<file path="config.mk">
export PLATFORM = ihp-sg13g2
export DESIGN_NAME = pll_reset_sequencer_flat
export DESIGN_NICKNAME = d
export VERILOG_FILES = /design/src/rtl/pll_reset_sequencer_pkg.sv /design/src/rtl/pll_reset_sequencer_if.sv /design/src/rtl/pll_reset_sequencer_sync_2ff.sv /design/src/rtl/pll_reset_sequencer.sv /design/src/flat_wrapper.sv
export SDC_FILE = /design/constraint.sdc
export NUM_CORES = 1
export LEC_CHECK = 0
export BUFFER_PORTS_ARGS = -buffer_cell sg13g2_buf_4
export CELL_PAD_IN_SITES_DETAIL_PLACEMENT = 0
export CELL_PAD_IN_SITES_GLOBAL_PLACEMENT = 2
export CORE_MARGIN = 20
export CORE_UTILIZATION = 40
export DETAILED_ROUTE_END_ITERATION = 16
export PLACE_DENSITY_LB_ADDON = 0.1
export SLEW_MARGIN = 20
export SYNTH_ARGS = -nofsm -noshare
export SYNTH_HDL_FRONTEND = slang
export SYNTH_SLANG_ARGS = --single-unit
export TNS_END_PERCENT = 5
</file>
<file path="constraint.sdc">
create_clock -name clk -period 2.04 [get_ports clk]
set_input_delay 0.102 -clock clk [delete_from_list [all_inputs] [get_ports clk]]
set_output_delay 0.102 -clock clk [all_outputs]
set_load 0.01 [all_outputs]
</file>
<file path="src/rtl/pll_reset_sequencer_pkg.sv">
// ============================================================================
// Module      : pll_seq_pkg
// Description : Shared types and helpers for the PLL power-up / reset
//               sequencer: state encoding, counter width helper and the
//               retry counter width.
// Revision    : 1.0 - initial release
// ============================================================================
`default_nettype none

package pll_seq_pkg;

    // Sequencer states. Explicit 3-bit encoding keeps the register width fixed.
    typedef enum logic [2:0] {
        ST_PWR_WAIT  = 3'd0,
        ST_PLL_PWR   = 3'd1,
        ST_PLL_RST   = 3'd2,
        ST_LOCK_WAIT = 3'd3,
        ST_RELEASE   = 3'd4,
        ST_RUN       = 3'd5,
        ST_FAIL      = 3'd6
    } pll_seq_state_t;

    // Width of the saturating retry counter exported on RETRY_CNT.
    localparam int c_RETRY_W = 2;

    // Width of the shared phase down-counter: enough bits to hold the
    // largest of the timing parameters.
    function automatic int cnt_width(input int a, input int b, input int c,
                                     input int d, input int e);
        int m;
        m = a;
        if (b > m) m = b;
        if (c > m) m = c;
        if (d > m) m = d;
        if (e > m) m = e;
        return $clog2(m + 1);
    endfunction

endpackage

`default_nettype wire

</file>
<file path="src/rtl/pll_reset_sequencer_if.sv">
// ============================================================================
// Module      : pll_reset_sequencer_if
// Description : Signal bundle between the sequencer and the PLL / core.
//               master : sequencer side (drives PLL controls and core reset)
//               slave  : environment side (drives locks and rearm)
//               Inputs : pll1_lock, pll2_lock (async), rearm (1-cycle pulse)
//               Outputs: pll1_pd, pll1_rst, pll2_pd, pll2_rst, sys_rstn,
//                        ready, fail, retry_cnt[1:0]
// Revision    : 1.0 - initial release
// ============================================================================
`default_nettype none

interface pll_reset_sequencer_if;

    logic                              pll1_lock;
    logic                              pll2_lock;
    logic                              rearm;
    logic                              pll1_pd;
    logic                              pll1_rst;
    logic                              pll2_pd;
    logic                              pll2_rst;
    logic                              sys_rstn;
    logic                              ready;
    logic                              fail;
    logic [pll_seq_pkg::c_RETRY_W-1:0] retry_cnt;

    modport master (
        input  pll1_lock, pll2_lock, rearm,
        output pll1_pd, pll1_rst, pll2_pd, pll2_rst,
        output sys_rstn, ready, fail, retry_cnt
    );

    modport slave (
        output pll1_lock, pll2_lock, rearm,
        input  pll1_pd, pll1_rst, pll2_pd, pll2_rst,
        input  sys_rstn, ready, fail, retry_cnt
    );

endinterface

`default_nettype wire

</file>
<file path="src/rtl/pll_reset_sequencer_sync_2ff.sv">
// ============================================================================
// Module      : sync_2ff
// Description : Two-flop synchronizer for an asynchronous level input,
//               asynchronously reset to 0.
//               Ports: clk, rst_n (async active-low), d (async in), q (sync out)
// Revision    : 1.0 - initial release
// ============================================================================
`default_nettype none

module sync_2ff (
    input  logic clk,
    input  logic rst_n,
    input  logic d,
    output logic q
);

    logic r_meta;
    logic r_sync;

    always_ff @(posedge clk or negedge rst_n) begin
        if (!rst_n) begin
            r_meta <= 1'b0;
            r_sync <= 1'b0;
        end else begin
            r_meta <= d;
            r_sync <= r_meta;
        end
    end

    assign q = r_sync;

endmodule

`default_nettype wire

</file>
<file path="src/rtl/pll_reset_sequencer.sv">
// ============================================================================
// Module      : pll_reset_sequencer
// Description : Powers up and resets PLL1 (and optionally PLL2), waits for a
//               stable qualified lock, then releases the core reset. Lock loss
//               or lock timeout re-runs the PLL reset with bounded retries.
//               Ports: clk, rst_n (async active-low),
//                      bus (pll_reset_sequencer_if.master)
//               Build option: PLL2_EN - sequence PLL2 alongside PLL1 and
//               require both locks; otherwise PLL2 stays powered down.
// Revision    : 1.0 - initial release
// ============================================================================
`default_nettype none

module pll_reset_sequencer
    import pll_seq_pkg::*;
#(
    parameter int PWR_WAIT     = 1024,
    parameter int PLL_RST_CYC  = 64,
    parameter int LOCK_STABLE  = 256,
    parameter int LOCK_TIMEOUT = 65535,
    parameter int REL_DLY      = 16,
    parameter int MAX_RETRY    = 3
) (
    input  logic                   clk,
    input  logic                   rst_n,
    pll_reset_sequencer_if.master  bus
);

    localparam int c_CNT_W  = cnt_width(PWR_WAIT, PLL_RST_CYC, LOCK_STABLE,
                                        LOCK_TIMEOUT, REL_DLY);
    localparam int c_STAB_W = $clog2(LOCK_STABLE + 1);
    localparam logic [c_STAB_W-1:0]  c_STAB_LAST = c_STAB_W'(LOCK_STABLE - 1);
    localparam logic [c_RETRY_W-1:0] c_MAX_RETRY = c_RETRY_W'(MAX_RETRY);

    pll_seq_state_t          r_state, w_state_nxt;
    logic [c_CNT_W-1:0]      r_cnt, w_cnt_nxt;
    logic [c_STAB_W-1:0]     r_stab, w_stab_nxt;
    logic [c_RETRY_W-1:0]    r_retry, w_retry_nxt;
    logic                    r_low_prev, w_low_prev_nxt;
    logic                    w_retry_req;
    logic                    w_qlock;
    logic                    w_lock1;
    logic                    r_pd, r_rst, r_srn, r_ready, r_fail;
    logic                    w_pd, w_rst, w_srn, w_ready, w_fail;

    sync_2ff u_sync1 (.clk(clk), .rst_n(rst_n), .d(bus.pll1_lock), .q(w_lock1));

`ifdef PLL2_EN
    logic w_lock2;
    sync_2ff u_sync2 (.clk(clk), .rst_n(rst_n), .d(bus.pll2_lock), .q(w_lock2));
    assign w_qlock = w_lock1 & w_lock2;
`else
    assign w_qlock = w_lock1;
`endif

    always_ff @(posedge clk or negedge rst_n) begin
        if (!rst_n) begin
            r_state    <= ST_PWR_WAIT;
            r_cnt      <= c_CNT_W'(PWR_WAIT - 1);
            r_stab     <= '0;
            r_retry    <= '0;
            r_low_prev <= 1'b0;
            r_pd       <= 1'b1;
            r_rst      <= 1'b1;
            r_srn      <= 1'b0;
            r_ready    <= 1'b0;
            r_fail     <= 1'b0;
        end else begin
            r_state    <= w_state_nxt;
            r_cnt      <= w_cnt_nxt;
            r_stab     <= w_stab_nxt;
            r_retry    <= w_retry_nxt;
            r_low_prev <= w_low_prev_nxt;
            r_pd       <= w_pd;
            r_rst      <= w_rst;
            r_srn      <= w_srn;
            r_ready    <= w_ready;
            r_fail     <= w_fail;
        end
    end

    always_comb begin
        w_state_nxt    = r_state;
        w_cnt_nxt      = (r_cnt != '0) ? r_cnt - 1'b1 : r_cnt;
        w_stab_nxt     = '0;
        w_retry_nxt    = r_retry;
        w_retry_req    = 1'b0;
        // Only a low in RUN can start the two-cycle loss window.
        w_low_prev_nxt = (r_state == ST_RUN) && !w_qlock;

        case (r_state)
            ST_PWR_WAIT: if (r_cnt == '0) w_state_nxt = ST_PLL_PWR;
            ST_PLL_PWR:  w_state_nxt = ST_PLL_RST;
            ST_PLL_RST:  if (r_cnt == '0) w_state_nxt = ST_LOCK_WAIT;
            ST_LOCK_WAIT: begin
                w_stab_nxt = w_qlock ? r_stab + 1'b1 : '0;
                // Stability is tested first so it wins over a same-cycle timeout.
                if (w_qlock && (r_stab == c_STAB_LAST))
                    w_state_nxt = ST_RELEASE;
                else if (r_cnt == '0)
                    w_retry_req = 1'b1;
            end
            ST_RELEASE: begin
                // A lock drop beats the release delay expiring in the same cycle.
                if (!w_qlock)
                    w_retry_req = 1'b1;
                else if (r_cnt == '0)
                    w_state_nxt = ST_RUN;
            end
            ST_RUN: if (!w_qlock && r_low_prev) w_retry_req = 1'b1;
            ST_FAIL: begin
                if (bus.rearm) begin
                    w_state_nxt = ST_PLL_PWR;
                    w_retry_nxt = '0;
                end
            end
            default: w_state_nxt = ST_PWR_WAIT;
        endcase

        if (w_retry_req) begin
            if (r_retry < c_MAX_RETRY) begin
                w_retry_nxt = r_retry + 1'b1;
                w_state_nxt = ST_PLL_RST;
            end else begin
                w_state_nxt = ST_FAIL;
            end
        end

        // Reload the phase counter with the new state's duration minus one.
        if (w_state_nxt != r_state) begin
            case (w_state_nxt)
                ST_PWR_WAIT:  w_cnt_nxt = c_CNT_W'(PWR_WAIT - 1);
                ST_PLL_RST:   w_cnt_nxt = c_CNT_W'(PLL_RST_CYC - 1);
                ST_LOCK_WAIT: w_cnt_nxt = c_CNT_W'(LOCK_TIMEOUT - 1);
                ST_RELEASE:   w_cnt_nxt = c_CNT_W'(REL_DLY - 1);
                default:      w_cnt_nxt = '0;
            endcase
        end
    end

    // Outputs are registered from the next state so they track the state
    // register on the same edge.
    always_comb begin
        w_pd    = 1'b1;
        w_rst   = 1'b1;
        w_srn   = 1'b0;
        w_ready = 1'b0;
        w_fail  = 1'b0;
        case (w_state_nxt)
            ST_PLL_PWR, ST_PLL_RST: w_pd = 1'b0;
            ST_LOCK_WAIT, ST_RELEASE: begin
                w_pd  = 1'b0;
                w_rst = 1'b0;
            end
            ST_RUN: begin
                w_pd    = 1'b0;
                w_rst   = 1'b0;
                w_srn   = 1'b1;
                w_ready = 1'b1;
            end
            ST_FAIL: w_fail = 1'b1;
            default: ;
        endcase
    end

    assign bus.pll1_pd   = r_pd;
    assign bus.pll1_rst  = r_rst;
    assign bus.sys_rstn  = r_srn;
    assign bus.ready     = r_ready;
    assign bus.fail      = r_fail;
    assign bus.retry_cnt = r_retry;

`ifdef PLL2_EN
    assign bus.pll2_pd   = r_pd;
    assign bus.pll2_rst  = r_rst;
`else
    assign bus.pll2_pd   = 1'b1;
    assign bus.pll2_rst  = 1'b1;
`endif

endmodule

`default_nettype wire

</file>
<file path="src/flat_wrapper.sv">
// flat-port wrapper written by rule: the top's interface ports become plain ports
module pll_reset_sequencer_flat import pll_seq_pkg::*;
#(
    parameter int PWR_WAIT     = 1024,
    parameter int PLL_RST_CYC  = 64,
    parameter int LOCK_STABLE  = 256,
    parameter int LOCK_TIMEOUT = 65535,
    parameter int REL_DLY      = 16,
    parameter int MAX_RETRY    = 3
)
  (clk, rst_n, bus_pll1_lock, bus_pll2_lock, bus_rearm, bus_pll1_pd, bus_pll1_rst, bus_pll2_pd, bus_pll2_rst, bus_sys_rstn, bus_ready, bus_fail, bus_retry_cnt);
  pll_reset_sequencer_if bus_i ();
  input  logic clk;
  input  logic rst_n;
  input wire logic [$bits(bus_i.pll1_lock)-1:0] bus_pll1_lock;
  input wire logic [$bits(bus_i.pll2_lock)-1:0] bus_pll2_lock;
  input wire logic [$bits(bus_i.rearm)-1:0] bus_rearm;
  output wire logic [$bits(bus_i.pll1_pd)-1:0] bus_pll1_pd;
  output wire logic [$bits(bus_i.pll1_rst)-1:0] bus_pll1_rst;
  output wire logic [$bits(bus_i.pll2_pd)-1:0] bus_pll2_pd;
  output wire logic [$bits(bus_i.pll2_rst)-1:0] bus_pll2_rst;
  output wire logic [$bits(bus_i.sys_rstn)-1:0] bus_sys_rstn;
  output wire logic [$bits(bus_i.ready)-1:0] bus_ready;
  output wire logic [$bits(bus_i.fail)-1:0] bus_fail;
  output wire logic [$bits(bus_i.retry_cnt)-1:0] bus_retry_cnt;
  assign bus_i.pll1_lock = bus_pll1_lock;
  assign bus_i.pll2_lock = bus_pll2_lock;
  assign bus_i.rearm = bus_rearm;
  assign bus_pll1_pd = bus_i.pll1_pd;
  assign bus_pll1_rst = bus_i.pll1_rst;
  assign bus_pll2_pd = bus_i.pll2_pd;
  assign bus_pll2_rst = bus_i.pll2_rst;
  assign bus_sys_rstn = bus_i.sys_rstn;
  assign bus_ready = bus_i.ready;
  assign bus_fail = bus_i.fail;
  assign bus_retry_cnt = bus_i.retry_cnt;
  pll_reset_sequencer #(.PWR_WAIT(PWR_WAIT), .PLL_RST_CYC(PLL_RST_CYC), .LOCK_STABLE(LOCK_STABLE), .LOCK_TIMEOUT(LOCK_TIMEOUT), .REL_DLY(REL_DLY), .MAX_RETRY(MAX_RETRY)) u_core (.clk(clk), .rst_n(rst_n), .bus(bus_i));
endmodule
</file>
<file path="ihp-sg13g2_excerpts/config.mk">
# Some lines of ihp-sg13g2/config.mk
# A value set with ?= is a default, which the design's own settings replace.
export DONT_USE_CELLS += \
sg13g2_lgcp_1 \
sg13g2_sighold \
sg13g2_slgcp_1 \
sg13g2_dfrbp_2
export CORE_MARGIN ?= 17.5
export PLACE_DENSITY ?= 0.65
export MIN_ROUTING_LAYER    ?= Metal2
export MAX_ROUTING_LAYER    ?= Metal5
</file>
<file path="ihp-sg13g2_excerpts/tech.lef">
# Some lines of ihp-sg13g2/lef/sg13g2_tech.lef
LAYER Metal2
  TYPE ROUTING ;
  DIRECTION VERTICAL ;
  PITCH 0.48 ;
  WIDTH 0.20 ;
END Metal2
LAYER Metal3
  TYPE ROUTING ;
  DIRECTION HORIZONTAL ;
  PITCH 0.42 ;
  WIDTH 0.20 ;
END Metal3
LAYER Metal4
  TYPE ROUTING ;
  DIRECTION VERTICAL ;
  PITCH 0.48 ;
  WIDTH 0.20 ;
END Metal4
LAYER Metal5
  TYPE ROUTING ;
  DIRECTION HORIZONTAL ;
  PITCH 0.42 ;
  WIDTH 0.20 ;
END Metal5
# Some lines of ihp-sg13g2/lef/sg13g2_stdcell.lef
SITE CoreSite
  CLASS CORE ;
  SIZE 0.48 BY 3.78 ;
END CoreSite
</file>
<file path="ihp-sg13g2_excerpts/setRC.tcl">
# Some lines of ihp-sg13g2/setRC.tcl
# kohm/um and pF/um, for estimates until the routed wires are extracted.
set_layer_rc -layer Metal2 -resistance 2.53519E-03 -capacitance 1.69121E-04
set_layer_rc -layer Metal3 -resistance 1.54329E-03 -capacitance 1.82832E-04
set_layer_rc -layer Metal4 -resistance 6.31424E-04 -capacitance 1.66454E-04
set_layer_rc -layer Metal5 -resistance 6.84051E-04 -capacitance 8.57431E-05
set_wire_rc -signal -resistance 2.07259E-03 -capacitance 1.73072E-04
set_wire_rc -clock -resistance 2.48603E-03 -capacitance 1.44812E-04
</file>
<file path="ihp-sg13g2_excerpts/cells.lib">
/* Parts of the Liberty data used for synthesis and timing (excerpt, values as in the source).
   Cells: for some kinds of gate, the type with the most instances after synthesis (run 1). Some
   cells of the worst setup path after layout (run 1) are included. Some of that path's arcs have
   their delay table, with only the index points near the path's slews and loads. Of an arc's
   conditions, only those that set its delay on the path are kept. Other cells, attributes and
   tables are omitted. */
/* ihp-sg13g2/lib/sg13g2_stdcell_typ_1p20V_25C.lib */
library (sg13g2_stdcell_typ_1p20V_25C) {
  delay_model : table_lookup;
  capacitive_load_unit (1,pf);
  leakage_power_unit : "1pW";
  time_unit : "1ns";
  voltage_unit : "1V";
  input_threshold_pct_fall : 50;
  input_threshold_pct_rise : 50;
  nom_temperature : 25;
  nom_voltage : 1.2;
  output_threshold_pct_fall : 50;
  output_threshold_pct_rise : 50;
  slew_lower_threshold_pct_fall : 20;
  slew_lower_threshold_pct_rise : 20;
  slew_upper_threshold_pct_fall : 80;
  slew_upper_threshold_pct_rise : 80;
  operating_conditions (sg13g2_stdcell_typ_1p20V_25C) {
    process : 1;
    temperature : 25;
    voltage : 1.2;
  }
  lu_table_template (TIMING_DELAY_7x7ds1) {
    variable_1 : input_net_transition;
    variable_2 : total_output_net_capacitance;
  }
  cell (sg13g2_a21oi_1) {
    area : 9.072;
    pin (Y) {
      direction : "output";
      function : "!((A1*A2)+B1)";
      timing () {
        related_pin : "B1";
        timing_sense : negative_unate;
        timing_type : combinational;
        when : "(A1 * !A2)";
        cell_fall (TIMING_DELAY_7x7ds1) {
          index_1 ("0.174, 0.3294");
          index_2 ("0.001, 0.0234");
          values ( \
            "0.0556424, 0.155019", \
            "0.0705636, 0.206756" \
          );
        }
      }
    }
    pin (A1) {
      direction : "input";
      capacitance : 0.00301392;
      rise_capacitance : 0.00298592;
      fall_capacitance : 0.00304192;
    }
    pin (A2) {
      direction : "input";
      capacitance : 0.00304949;
      rise_capacitance : 0.00309582;
      fall_capacitance : 0.00300316;
    }
    pin (B1) {
      direction : "input";
      capacitance : 0.00287829;
      rise_capacitance : 0.0029488;
      fall_capacitance : 0.00280779;
    }
  }
  cell (sg13g2_dfrbpq_1) {
    area : 48.9888;
    cell_leakage_power : 510.516;
    pin (Q) {
      direction : "output";
      function : "IQ";
      timing () {
        related_pin : "CLK";
        timing_sense : non_unate;
        timing_type : rising_edge;
        cell_fall (TIMING_DELAY_7x7ds1) {
          index_1 ("0.0186, 0.0966");
          index_2 ("0.001, 0.0234");
          values ( \
            "0.154285, 0.209118", \
            "0.191894, 0.246853" \
          );
        }
      }
    }
    pin (CLK) {
      direction : "input";
      capacitance : 0.00276968;
      rise_capacitance : 0.00296935;
      fall_capacitance : 0.00253673;
    }
    pin (D) {
      direction : "input";
      capacitance : 0.00141962;
      rise_capacitance : 0.00140953;
      fall_capacitance : 0.00142972;
    }
    pin (RESET_B) {
      direction : "input";
      capacitance : 0.00508666;
      rise_capacitance : 0.00509659;
      fall_capacitance : 0.00507838;
    }
    ff (IQ,IQN) {
      clear : "RESET_B'";
      clocked_on : "CLK";
      next_state : "D";
    }
  }
  cell (sg13g2_inv_2) {
    area : 7.2576;
    pin (Y) {
      direction : "output";
      function : "!(A)";
      timing () {
        related_pin : "A";
        timing_sense : negative_unate;
        timing_type : combinational;
        cell_rise (TIMING_DELAY_7x7ds1) {
          index_1 ("0.0186, 0.0966");
          index_2 ("0.001, 0.0468");
          values ( \
            "0.0178818, 0.0843021", \
            "0.0336635, 0.126716" \
          );
        }
      }
    }
    pin (A) {
      direction : "input";
      capacitance : 0.00567488;
      rise_capacitance : 0.0057764;
      fall_capacitance : 0.00557335;
    }
  }
  cell (sg13g2_nand2_1) {
    area : 7.2576;
    cell_leakage_power : 81.2456;
    pin (Y) {
      direction : "output";
      function : "!(A*B)";
    }
    pin (A) {
      direction : "input";
      capacitance : 0.00288593;
      rise_capacitance : 0.00292764;
      fall_capacitance : 0.00284422;
    }
    pin (B) {
      direction : "input";
      capacitance : 0.00297812;
      rise_capacitance : 0.00309603;
      fall_capacitance : 0.0028602;
    }
  }
  cell (sg13g2_nand4_1) {
    area : 10.8864;
    pin (Y) {
      direction : "output";
      function : "!(A*B*C*D)";
      timing () {
        related_pin : "D";
        timing_sense : negative_unate;
        timing_type : combinational;
        cell_fall (TIMING_DELAY_7x7ds1) {
          index_1 ("0.0966, 0.174, 0.3294, 0.6408");
          index_2 ("0.001, 0.0234");
          values ( \
            "0.108794, 0.289985", \
            "0.1265, 0.313436", \
            "0.15249, 0.354015", \
            "0.187634, 0.422377" \
          );
        }
      }
    }
    pin (A) {
      direction : "input";
      capacitance : 0.00287103;
      rise_capacitance : 0.00290247;
      fall_capacitance : 0.00283958;
    }
    pin (B) {
      direction : "input";
      capacitance : 0.00301034;
      rise_capacitance : 0.00310698;
      fall_capacitance : 0.00291369;
    }
    pin (C) {
      direction : "input";
      capacitance : 0.00302907;
      rise_capacitance : 0.00313842;
      fall_capacitance : 0.00291972;
    }
    pin (D) {
      direction : "input";
      capacitance : 0.00299934;
      rise_capacitance : 0.00312127;
      fall_capacitance : 0.00287742;
    }
  }
  cell (sg13g2_nor2_1) {
    area : 7.2576;
    cell_leakage_power : 82.9235;
    pin (Y) {
      direction : "output";
      function : "!(A+B)";
    }
    pin (A) {
      direction : "input";
      capacitance : 0.00304068;
      rise_capacitance : 0.00301218;
      fall_capacitance : 0.00306918;
    }
    pin (B) {
      direction : "input";
      capacitance : 0.00291906;
      rise_capacitance : 0.00299277;
      fall_capacitance : 0.00284534;
    }
  }
  cell (sg13g2_nor4_2) {
    area : 21.7728;
    pin (Y) {
      direction : "output";
      function : "!(A+B+C+D)";
      timing () {
        related_pin : "C";
        timing_sense : negative_unate;
        timing_type : combinational;
        cell_rise (TIMING_DELAY_7x7ds1) {
          index_1 ("0.0186, 0.0966");
          index_2 ("0.001, 0.0468");
          values ( \
            "0.0914896, 0.366506", \
            "0.115165, 0.392629" \
          );
        }
      }
    }
    pin (A) {
      direction : "input";
      capacitance : 0.00575888;
      rise_capacitance : 0.00569235;
      fall_capacitance : 0.0058254;
    }
    pin (B) {
      direction : "input";
      capacitance : 0.00571716;
      rise_capacitance : 0.00569981;
      fall_capacitance : 0.0057345;
    }
    pin (C) {
      direction : "input";
      capacitance : 0.00567206;
      rise_capacitance : 0.00570015;
      fall_capacitance : 0.00564397;
    }
    pin (D) {
      direction : "input";
      capacitance : 0.00553397;
      rise_capacitance : 0.00571868;
      fall_capacitance : 0.00534926;
    }
  }
}
</file>
Cells and area after synthesis (run 1), for the excerpt's cell types
{ "synth_cell_usage": {"columns": ["cell", "n", "area_um2"], "rows": [
  ["dfrbpq_1", 37, 1812.6],
  ["nor2_1", 24, 174.2],
  ["nand2_1", 15, 108.9],
  ["a21oi_1", 12, 108.9],
  ["nand4_1", 7, 76.2],
  ["nor4_2", 1, 21.8],
  ["inv_2", 1, 7.3],
  ["types not in the excerpt (23)", 116, 1235.4],
  ["total", 213, 3545.1]
]} }

Cell delays on the worst setup path of the routed design (run 1)
Extracted parasitics: loads include the wires, and delays are computed at the effective capacitance, not at the whole load.
{ "layout_path_start": {"path_kind": "reg2reg", "launch_clk_at_ns": 0.2200} }
{ "layout_arcs": {"columns": ["cell", "pins", "edge_in_out", "input_wire_delay_ns", "in_slew_ns", "output_load_pF", "arc_delay_ns"], "rows": [
  ["dfrbpq_1", "CLK to Q", "rise to fall", 0.0000, 0.0371, 0.0173, 0.2031],
  ["or4_1", "B to X", "fall to fall", 0.0002, 0.0610, 0.0187, 0.2642],
  ["nor4_2", "C to Y", "fall to rise", 0.0003, 0.0950, 0.0249, 0.2592],
  ["nand4_1", "D to Y", "rise to fall", 0.0007, 0.2608, 0.0190, 0.2978],
  ["a21o_1", "A1 to X", "fall to fall", 0.0003, 0.2549, 0.0142, 0.1974],
  ["inv_2", "A to Y", "fall to rise", 0.0001, 0.0627, 0.0113, 0.0450],
  ["nand3_1", "B to Y", "rise to fall", 0.0001, 0.0367, 0.0042, 0.0790],
  ["a221oi_1", "B2 to Y", "fall to rise", 0.0000, 0.0793, 0.0161, 0.2654],
  ["a21oi_1", "B1 to Y", "rise to fall", 0.0004, 0.2653, 0.0030, 0.0751]
]} }
{ "layout_capture": {"arrival_ns": 1.9081, "required_time_ns": 2.1362, "setup_slack_ns": 0.2281} }

==> impl_metrics.json, run 1 <==
{
  "dieHeight_um": 134,
  "wl_metal4_um": 73,
  "synth-main-ff-cell": "dfrbpq_1",
  "worstSetupStartpointType": "register",
  "intPower_uw": 1600,
  "tightest_slew_ns": 0.364,
  "arrival_ns": 1.91,
  "period_minus_slack_ns": 1.81,
  "syn_to_final_growth_pct": 9.88,
  "nets": 248,
  "route.metal3.wl_um": 2440,
  "metal2_length_um": 3070,
  "path_clk_slew_ns": 0.04,
  "slew_violations": 0,
  "drtIter0Drc": 70,
  "seq_area_frac_synth_pct": 51.1,
  "top_signal_layer_used": "Metal4",
  "well_tap_count": 0,
  "postSynthAreaPerCell_sq_um": 16.6,
  "ys_warn_count": 1,
  "hold_viol": 0,
  "gp_congestion": 0.482,
  "power_leakage_uw": 0.303,
  "crit_type": "register to register",
  "finClkSkew_ns": 0.00661,
  "routed_wl_um": 5570,
  "first_pass_iters": 4,
  "gr-total-overflow": 0,
  "drc": 0,
  "switching_share_pct": 25.2,
  "antenna_left": 0,
  "start_util_pct": 41.8,
  "die_x_um": 134,
  "vias": 1475,
  "drive_gt1_share_pct": 10.2,
  "cp-end-kind": "register",
  "worstHoldPathType": "input port to async pin",
  "clock_path_buffers": 2,
  "slew_headroom_pct": 85.5,
  "synth_cells": 213,
  "maxCapViolCount": 0,
  "fmax_mhz": 552,
  "ys_ff_latch": 37,
  "netlist_top_cells_area": "dfrbpq_1, nor2_1, xnor2_1",
  "avgRoutedWirePerCell_um": 22.8,
  "min_period_over_period_pct": 88.8,
  "hold_ws_ns": 0.0732,
  "path_max_fanout": 4,
  "drv_fanout": 0,
  "grt_pass1_wl_um": 9310,
  "synth.cell_area_sq_mm": 0.00355,
  "yosys.area.top_type": "dfrbpq_1",
  "avgViaCountPerCell": 6.05,
  "ctsResizeCount": 0,
  "numCtsBuffers": 9,
  "grt_pass1_vias": 1535,
  "power_density_mw_per_mm2": 550,
  "cts_tree": "done",
  "top_level_ports": 14,
  "hpwl_um": 4310,
  "synthDistinctLibCells": 30,
  "status": "finished, final reports clean",
  "port_buffers": 10,
  "antenna_cells": 0,
  "yosysTopAreaCellShare_pct": 51.1,
  "antenna_found_initial": 0,
  "final-setup-viol-count": 0,
  "rsz0062_at_grt": "false",
  "cts-root-buf": "buf_4",
  "setup_tns_ns": 0,
  "track_usage_pct": 4.73,
  "die_area_sq_mm": 0.0180,
  "clk_latency_ns": 0.23,
  "h-tree-depth": 3,
  "grt_max_degree": 9,
  "seq_power_share_pct": 60.3,
  "core_sq_mm": 0.00849,
  "clock_power_share_pct": 15.5,
  "clock_sinks": 37,
  "ir_worst_vdd_v": 0.00428,
  "cp.required_ns": 2.14,
  "rows": 24,
  "comb_power_share_pct": 24.3,
  "netSwitchingPower_uw": 539
}
cells in the mapped netlist (2+ instances only):
| master | count |
|---|---|
| nor3_1 | 3 |
| or2_1 | 5 |
| or3_1 | 3 |
| dfrbpq_1 | 37 |
| o21ai_1 | 12 |
| buf_1 | 4 |
| nand2_1 | 15 |
| a21oi_1 | 12 |
| a21oi_2 | 3 |
| a221oi_1 | 3 |
| a21o_1 | 9 |
| inv_1 | 13 |
| and2_1 | 7 |
| or4_1 | 2 |
| nand3_1 | 9 |
| a22oi_1 | 6 |
| nand3b_1 | 3 |
| buf_4 | 2 |
| xnor2_1 | 12 |
| xor2_1 | 8 |
| nor2b_1 | 2 |
| nand2b_1 | 6 |
| nand4_1 | 7 |
| nor2_1 | 24 |
worst max-delay path, cell delays in order, from the launching register on:
cell	delay, ns
dfrbpq_1	0.20
or4_1	0.26
nor4_2	0.26
nand4_1	0.30
a21o_1	0.20
inv_2	0.05
nand3_1	0.08
a221oi_1	0.27
a21oi_1	0.08
area by class of cell:
type | count | area [sq um]
repair buffers | 25 | 263
fillers | 516 | 4600
clock inverters | 3 | 16.3
tie cells | 2 | 14.5
flip-flops and latches | 37 | 1810
multi-input cells | 154 | 1580
inverters | 14 | 78.0
clock buffers | 9 | 131
power by group through the flow:
stage,logic [uW],registers (uW),clock network [uW]
floorplan,383,1280,0
global placement,503,1290,0
detailed placement,519,1300,0
CTS,524,1290,345
global route,583,1310,374
finish,520,1290,331
kinds of logic (layout without fill, tap and decap cells):
family	after synthesis	in the layout	share of synthesized area (%)
AO/OA/AOI/OAI	45	45	13.7
XOR/XNOR	20	20	8.19
buffers and inverters	21	51	4.09
flip-flops	37	37	51.1
multiplexers	1	1	0.512
other	1	2	0.205
AND/OR/NAND/NOR	88	88	22.2
worst paths after layout:
kind	from	to	slack, ns	depth (start not counted)
worst max-delay path	u_core.r_cnt[12]$_DFFE_PN0P_	u_core.r_cnt[1]$_DFFE_PN1P_	0.23	8
worst min-delay path	rst_n	u_core.r_stab[0]$_DFF_PN0_	0.07	1
worst max register to register	u_core.r_cnt[12]$_DFFE_PN0P_	u_core.r_cnt[1]$_DFFE_PN1P_	0.23	8
worst min register to register	u_core.u_sync1.r_meta$_DFF_PN0_	u_core.u_sync1.q$_DFF_PN0_	0.20	0
max in group asynchronous	rst_n	u_core.r_state[0]$_DFF_PN0_	1.47	3
min in group clk	u_core.u_sync1.r_meta$_DFF_PN0_	u_core.u_sync1.q$_DFF_PN0_	0.20	0
placed cells by master (no fill, tap or decap), types with 5 or more instances in the layout:
| cell type | n |
|---|---|
| nor2_1 | 24 |
| nand2_1 | 15 |
| nand4_1 | 7 |
| inv_1 | 16 |
| a21o_1 | 9 |
| or2_1 | 5 |
| a22oi_1 | 6 |
| xnor2_1 | 12 |
| nand3_1 | 9 |
| xor2_1 | 8 |
| nand2b_1 | 6 |
| o21ai_1 | 12 |
| and2_1 | 7 |
| a21oi_1 | 12 |
| buf_4 | 19 |
| buf_1 | 14 |
| dfrbpq_1 | 37 |
registers in the layout, summed over array words and instances, names as in the netlist:
signal and flops:
u_core.bus.fail 1, u_core.r_state 3, u_core.bus.retry_cnt 2, u_core.r_stab 9, u_core.r_cnt 16, u_core.bus.pll1_rst 1, u_core.bus.sys_rstn 1, u_core.u_sync1.r_meta 1
u_core.bus.pll1_pd 1, u_core.u_sync1.q 1, u_core.r_low_prev 1
per-layer routing:
| metal | track usage [%] | vias up |
|---|---|---|
| Metal4 | 0 | 0 |
| Metal2 | 11.9 | 652 |
| Metal5 | 0 | - |
| Metal3 | 7.56 | 8 |
| Metal1 | - | 815 |
stage by stage:
stage	worst slack (ns)	area (sq um)	instances	utilization (%)	power, uW
after floorplan	0.557	3550	214	-	1670
after global placement	0.270	3730	231	44.0	1800
after detailed placement	0.222	3730	231	44.0	1820
after CTS	0.210	3900	244	45.9	2160
after global routing	0.0507	3900	244	45.9	2270
final	0.228	3900	244	45.9	2140
repair_timing:
| action | CTS | global route |
|---|---|---|
| setup endpoints to repair | 0 | 0 |
| hold buffers | 1 | 0 |
| setup buffers | 0 | 0 |
| endpoints found under the hold margin | 1 | 0 |
(Power assumes the default switching activity.)
==> run 2, diff against run 1 <==
--- a/config.mk
+++ b/config.mk
@@ -15,5 +15,6 @@
 export SLEW_MARGIN = 20
 export SYNTH_ARGS = -nofsm -noshare
 export SYNTH_HDL_FRONTEND = slang
+export SYNTH_HIERARCHICAL = 1
 export SYNTH_SLANG_ARGS = --single-unit
 export TNS_END_PERCENT = 5
==> constraint.sdc (replaced) <==
create_clock -name clk -period 2.3 [get_ports clk]
set_input_delay 0.23 -clock clk [delete_from_list [all_inputs] [get_ports clk]]
set_output_delay 0.23 -clock clk [all_outputs]
set_load 0.01 [all_outputs]
==> run 2 against run 1 <==
- non-clock buffer count down 1
- highest routed layer unchanged
- register-to-register slack gained 0.02 ns
- worst hold slack improved by 0.012 ns
- count of clock-buffer cells in the layout is the same
- clock skew shrank 0.0030 ns
- clock power fell by 11%
- first-iteration DRC count increased by 31%
- worst setup slack better by 0.016 ns
- synthesized cell count is 3.3% higher
- sequential power fell by 34%
- global-route usage up 0.14 points
==> impl_metrics.json, run 2 <==
{
  "drv_fanout": 0,
  "nets": 250,
  "yosys.area.top_type": "dfrbpq_1",
  "ctsResizeCount": 0,
  "synth-main-ff-cell": "dfrbpq_1",
  "arrival_ns": 2.17,
  "die_x_um": 136,
  "min_period_over_period_pct": 89.4,
  "antenna_left": 0,
  "avgRoutedWirePerCell_um": 23.9,
  "grt_pass1_vias": 1613,
  "rsz0062_at_grt": "false",
  "layout_common_cells": "dfrbpq_1, nor2_1, buf_4, a21oi_1, inv_1",
  "antenna_cells": 0,
  "yosysTopAreaCellShare_pct": 49.0,
  "gp_congestion": 0.479,
  "final_common_cell": "dfrbpq_1",
  "cts_setup_buffers": 0,
  "synthTopCellsByCount": "dfrbpq_1, nor2_1, a21oi_1",
  "first_pass_iters": 4,
  "grt_max_degree": 9,
  "routed_wl_um": 5890,
  "largest_register_ffs": 16,
  "path_max_fanout": 7,
  "cp.buffers_inverters": 2,
  "dieHeight_um": 136,
  "vias": 1556,
  "seq_area_frac_synth_pct": 49.0,
  "place_area_sq_mm": 0.00379,
  "crit_path_cell_trace": "nand4_1 > or3_2 > nor4_2 > a21o_2 > or2_1 > inv_8 > mux2_2 > nor2b_2 > buf_1 > or2_1",
  "syn_to_final_growth_pct": 6.42,
  "rows": 24,
  "ys_ff_latch": 37,
  "cts_hold_buf": 0,
  "gr-total-overflow": 0,
  "clock_path_buffers": 2,
  "synth_cells": 220,
  "final-setup-viol-count": 0,
  "fmax_mhz": 486,
  "critPathMaxStageDelay_ns": 0.28,
  "worst_path_max_delay_cell": "or3_2",
  "power_leakage_uw": 0.315,
  "cts_tree": "done",
  "core_sq_mm": 0.00871,
  "largest_register": "u_core/r_cnt",
  "synthDistinctLibCells": 37,
  "top_level_ports": 14,
  "cp.required_ns": 2.42,
  "well_tap_count": 0,
  "finClkSkew_ns": 0.00365,
  "antenna_found_initial": 0,
  "grt_pass1_wl_um": 9710,
  "numCtsBuffers": 9,
  "ys_warn_count": 5,
  "maxCapViolCount": 0,
  "h-tree-depth": 3,
  "power_density_mw_per_mm2": 294,
  "slew_violations": 0,
  "start_util_pct": 42.5,
  "crit_type": "register to register",
  "tightest_slew_ns": 0.470,
  "path_common_cell": "or2_1",
  "drc": 0,
  "worstSetupStartpointType": "register",
  "clock_sinks": 37,
  "clk_latency_ns": 0.23,
  "avgViaCountPerCell": 6.33,
  "power_uw": 1160,
  "drive_gt1_share_pct": 11.4,
  "slew_headroom_pct": 81.3,
  "largestRegisters": "u_core/r_cnt (16), u_core/r_stab (9), u_core/r_state (3)",
  "worstHoldPathType": "input port to register",
  "synth.cell_area_sq_mm": 0.00370,
  "port_buffers": 10,
  "path_clk_slew_ns": 0.04,
  "hpwl_um": 4450,
  "cts-root-buf": "buf_4",
  "fin_util_pct": 45.3,
  "cp-end-kind": "register",
  "period_minus_slack_ns": 2.06,
  "netlist_top_cells_area": "dfrbpq_1, a21oi_1, nor2_1",
  "synth.most_common_cell": "dfrbpq_1",
  "status": "finished, final reports clean",
  "track_usage_pct": 4.87,
  "setup_tns_ns": 0,
  "ir_worst_vdd_v": 0.00166,
  "hold_viol": 0,
  "postSynthAreaPerCell_sq_um": 16.8,
  "final_cell_area_sq_mm": 0.00394,
  "crit_family": "simple AND/OR/NAND/NOR gates",
  "drtIter0Drc": 92,
  "die_area_sq_mm": 0.0186
}
## run 2: cell count changes in the layout (fill, tap and decap cells not counted), sizes merged, moves of 4 or more
cell	delta
xnor2	-4
a21o	-5
or2	+5
a21oi	+4
## run 2: routing by layer
| layer | part of all wire [%] | vias up | track usage, % | routed length [um] |
|---|---|---|---|---|
| Metal1 | - | 834 | - | - |
| Metal2 | 58 | 716 | 12.8 | 3390 |
| Metal3 | 42 | 6 | 7.32 | 2490 |
| Metal4 | 0.17 | 0 | 0 | 10 |
| Metal5 | 0 | - | 0 | 0 |
## run 2: worst register-to-register path: stages, from the launching register on
cell and delay [ns]:
dfrbpq_1 0.23, nand4_1 0.23, or3_2 0.28, nor4_2 0.14, a21o_2 0.17, or2_1 0.21
inv_8 0.06, mux2_2 0.19, nor2b_2 0.16, buf_1 0.17, or2_1 0.11
## run 2: cells by family after synthesis
group | after synthesis | share of synthesized area [%]
AO/OA/AOI/OAI | 42 | 11.5
XOR/XNOR | 19 | 7.45
buffers and inverters | 25 | 6.81
flip-flops | 37 | 49.0
multiplexers | 2 | 1.03
other | 1 | 0.196
AND/OR/NAND/NOR | 94 | 24.1
## run 2: through the flow
step	hold slack [ns]	std cells	worst slack (ns)
final	0.0848	246	0.244
after floorplan	0.184	221	0.548
after CTS	0.0685	246	0.209
after global placement	0.186	234	0.294
after global routing	0.0523	246	0.0771
after detailed placement	0.186	234	0.231
## run 2: final timing paths
path                                                       from                              end  slack (ns)  cells past startpoint
worst min-delay path                              bus_pll1_lock  u_core/u_sync1/r_meta$_DFF_PN0_        0.08                      1
worst max register to register      u_core/r_cnt[0]$_DFFE_PN1P_      u_core/r_cnt[8]$_DFFE_PN1P_        0.24                     10
worst min register to register  u_core/u_sync1/r_meta$_DFF_PN0_       u_core/u_sync1/q$_DFF_PN0_        0.20                      0
min in group asynchronous                                 rst_n       u_core/r_stab[1]$_DFF_PN0_        0.18                      1
max in group asynchronous                                 rst_n     u_core/r_cnt[10]$_DFFE_PN0P_        1.59                      3
worst max-delay path                u_core/r_cnt[0]$_DFFE_PN1P_      u_core/r_cnt[8]$_DFFE_PN1P_        0.24                     10
## run 2: layout make-up
class	count	area, sq um
clock buffers	9	131
clock inverters	3	16.3
fillers	526	4770
inverters	14	88.9
multi-input cells	157	1630
flip-flops and latches	37	1810
tie cells	2	14.5
repair buffers	24	247
## run 2: power by group
group / internal [uW] / total [uW] / switching (uW)
Sequential: 846 / 847 / 0.696
Combinational: 5.23 / 16.2 / 11.0
Clock: 147 / 296 / 149
Total: 998 / 1160 / 161
==> run 3, diff against run 2 <==
--- a/config.mk
+++ b/config.mk
@@ -5,9 +5,10 @@
 export SDC_FILE = /design/constraint.sdc
 export NUM_CORES = 1
 export LEC_CHECK = 0
-export BUFFER_PORTS_ARGS = -buffer_cell sg13g2_buf_4
+export BUFFER_PORTS_ARGS = -buffer_cell sg13g2_buf_2
 export CELL_PAD_IN_SITES_DETAIL_PLACEMENT = 0
 export CELL_PAD_IN_SITES_GLOBAL_PLACEMENT = 2
+export CORE_ASPECT_RATIO = 0.75
 export CORE_MARGIN = 20
 export CORE_UTILIZATION = 40
 export DETAILED_ROUTE_END_ITERATION = 16
==> run 3 against run 2 <==
- register-to-register slack improved by 0.05 ns
- via count increased by 0.51%
- clock power about the same
- final cell count increased by 0.81%
- critical endpoint is now u_core/r_cnt[15]$_DFFE_PN0P_
- largest cell class unchanged
==> impl_metrics.json, run 3 (synthesis gave the netlist of run 2 again) <==
{
  "drc": 0,
  "antenna_left": 0,
  "port_buffers": 10,
  "numCtsBuffers": 9,
  "final_cells": 248,
  "crit_type": "register to register",
  "final-setup-viol-count": 0,
  "largest_register": "u_core/r_cnt",
  "ctsResizeCount": 0,
  "drv_fanout": 0,
  "metal2_length_um": 3040,
  "fmax_mhz": 500,
  "nets": 252,
  "final_common_cell": "dfrbpq_1",
  "min_period_over_period_pct": 87.0,
  "comb_power_share_pct": 1.4,
  "setup_tns_ns": 0,
  "path_max_fanout": 7,
  "well_tap_count": 0,
  "cts-root-buf": "buf_4",
  "cp.required_ns": 2.40,
  "layout_common_cells": "dfrbpq_1, nor2_1, a21oi_1, inv_1, buf_1",
  "ir_worst_vdd_v": 0.00161,
  "switching_share_pct": 13.8,
  "vias": 1564,
  "cts_hold_buf": 0,
  "worstHoldPathType": "input port to register",
  "power_leakage_uw": 0.318,
  "grt_pass1_vias": 1701,
  "crit_path_cell_trace": "nand4_1 > or3_2 > nor4_2 > a21o_2 > or2_1 > inv_8 > mux2_2 > buf_2 > buf_1 > o21ai_1 > a22oi_1",
  "tightest_slew_ns": 0.426,
  "antenna_cells": 0,
  "netSwitchingPower_uw": 159,
  "hold_viol": 0,
  "die_x_um": 151,
  "hold_path_depth": 1,
  "wl_metal4_um": 87,
  "cts_tree": "done",
  "first_pass_iters": 4,
  "grt_use_metal4_pct": 0,
  "syn_to_final_growth_pct": 5.44,
  "top_level_ports": 14,
  "seq_power_share_pct": 73.2,
  "grt_pass1_wl_um": 10300,
  "worstRegToRegCells": 11,
  "dieHeight_um": 123,
  "avgViaCountPerCell": 6.31,
  "clock_sinks": 37,
  "path_clk_slew_ns": 0.04,
  "status": "finished, final reports clean",
  "arrival_ns": 2.10,
  "drive_gt1_share_pct": 12.1,
  "hpwl_um": 4770,
  "worstSetupStartpointType": "register",
  "period_minus_slack_ns": 2.00,
  "die_area_sq_mm": 0.0186,
  "drtIter0Drc": 52,
  "grt_max_degree": 9,
  "busiest_layer": "Metal2",
  "grtUsagemetal3_pct": 9.04,
  "gp_congestion": 0.495,
  "clock_power_share_pct": 25.5,
  "maxCapViolCount": 0,
  "critPathMaxStageDelay_ns": 0.27,
  "start_util_pct": 42.1,
  "routed_wl_um": 6150,
  "rows": 21,
  "h-tree-depth": 3,
  "core_sq_mm": 0.00880,
  "cp-end-kind": "register",
  "place_inst": 236,
  "largest_register_ffs": 16,
  "largestRegisters": "u_core/r_cnt (16), u_core/r_stab (9), u_core/r_state (3)",
  "intPower_uw": 998,
  "rsz0062_at_grt": "false",
  "gr-total-overflow": 0,
  "track_usage_pct": 4.92,
  "cts_setup_buffers": 0,
  "antenna_found_initial": 0,
  "worst_path_max_delay_cell": "or3_2",
  "slew_violations": 0,
  "avgRoutedWirePerCell_um": 24.8,
  "slew_headroom_pct": 83.0,
  "clk_latency_ns": 0.23,
  "power_density_mw_per_mm2": 296,
  "route.metal3.wl_um": 3020,
  "clock_path_buffers": 2,
  "finClkSkew_ns": 0.00727,
  "grt_util_metal2_pct": 10.8
}
run 3: changes by cell type in the layout (fill, tap and decap cells not counted):
cell / before / now
buf_2: 0 / 12
buf_4: 19 / 9
run 3: layer usage:
layer | up-vias | share of wire (%)
Metal1 | 838 | -
Metal2 | 703 | 49
Metal3 | 23 | 49
Metal4 | 0 | 1.4
Metal5 | - | 0
run 3: path summary, 6_finish.rpt:
kind | startpoint | end | slack [ns]
min | bus_pll1_lock | u_core/u_sync1/r_meta$_DFF_PN0_ | 0.09
min reg2reg | u_core/u_sync1/r_meta$_DFF_PN0_ | u_core/u_sync1/q$_DFF_PN0_ | 0.20
min in group asynchronous | rst_n | u_core/r_stab[5]$_DFF_PN0_ | 0.24
max reg2reg | u_core/r_cnt[4]$_DFFE_PN1P_ | u_core/r_cnt[15]$_DFFE_PN0P_ | 0.30
max | u_core/r_cnt[4]$_DFFE_PN1P_ | u_core/r_cnt[15]$_DFFE_PN0P_ | 0.30
max in group asynchronous | rst_n | u_core/r_cnt[10]$_DFFE_PN0P_ | 1.56
run 3: power by group through the flow:
stage	Clock, uW	Sequential, uW	Combinational (uW)
after CTS	309	846	16.0
after floorplan	0	857	3.87
after global placement	0	857	15.5
after detailed placement	0	857	16.0
after global routing	330	846	17.8
final	295	847	15.7
run 3: cell type report:
| class | instances | area, sq um |
|---|---|---|
| fill | 555 | 4900 |
| sequential | 37 | 1810 |
| multi-input combinational | 157 | 1630 |
| timing repair buffer | 26 | 210 |
| clock buffer | 9 | 131 |
| inverter | 14 | 88.9 |
| clock inverter | 3 | 16.3 |
| tie | 2 | 14.5 |
run 3: through the flow:
step                      setup slack (ns)  power [uW]  utilization, %  instance area, sq um  hold slack [ns]
after floorplan                      0.548         861               -                  3710            0.184
after global placement               0.331         872            42.7                  3760            0.187
after detailed placement             0.328         873            42.7                  3760            0.189
after CTS                            0.302        1170            44.4                  3900           0.0743
after global routing                 0.172        1190            44.4                  3900           0.0598
final                                0.298        1160            44.4                  3900           0.0876
run 3: worst max-delay path, delay by kind of cell (launching register included):
| kind | cells | cell delay, ns |
|---|---|---|
| mux | 1 | 0.16 |
| compound gates | 3 | 0.33 |
| buf+inv | 3 | 0.31 |
| simple gates | 4 | 0.85 |
| flops | 1 | 0.24 |
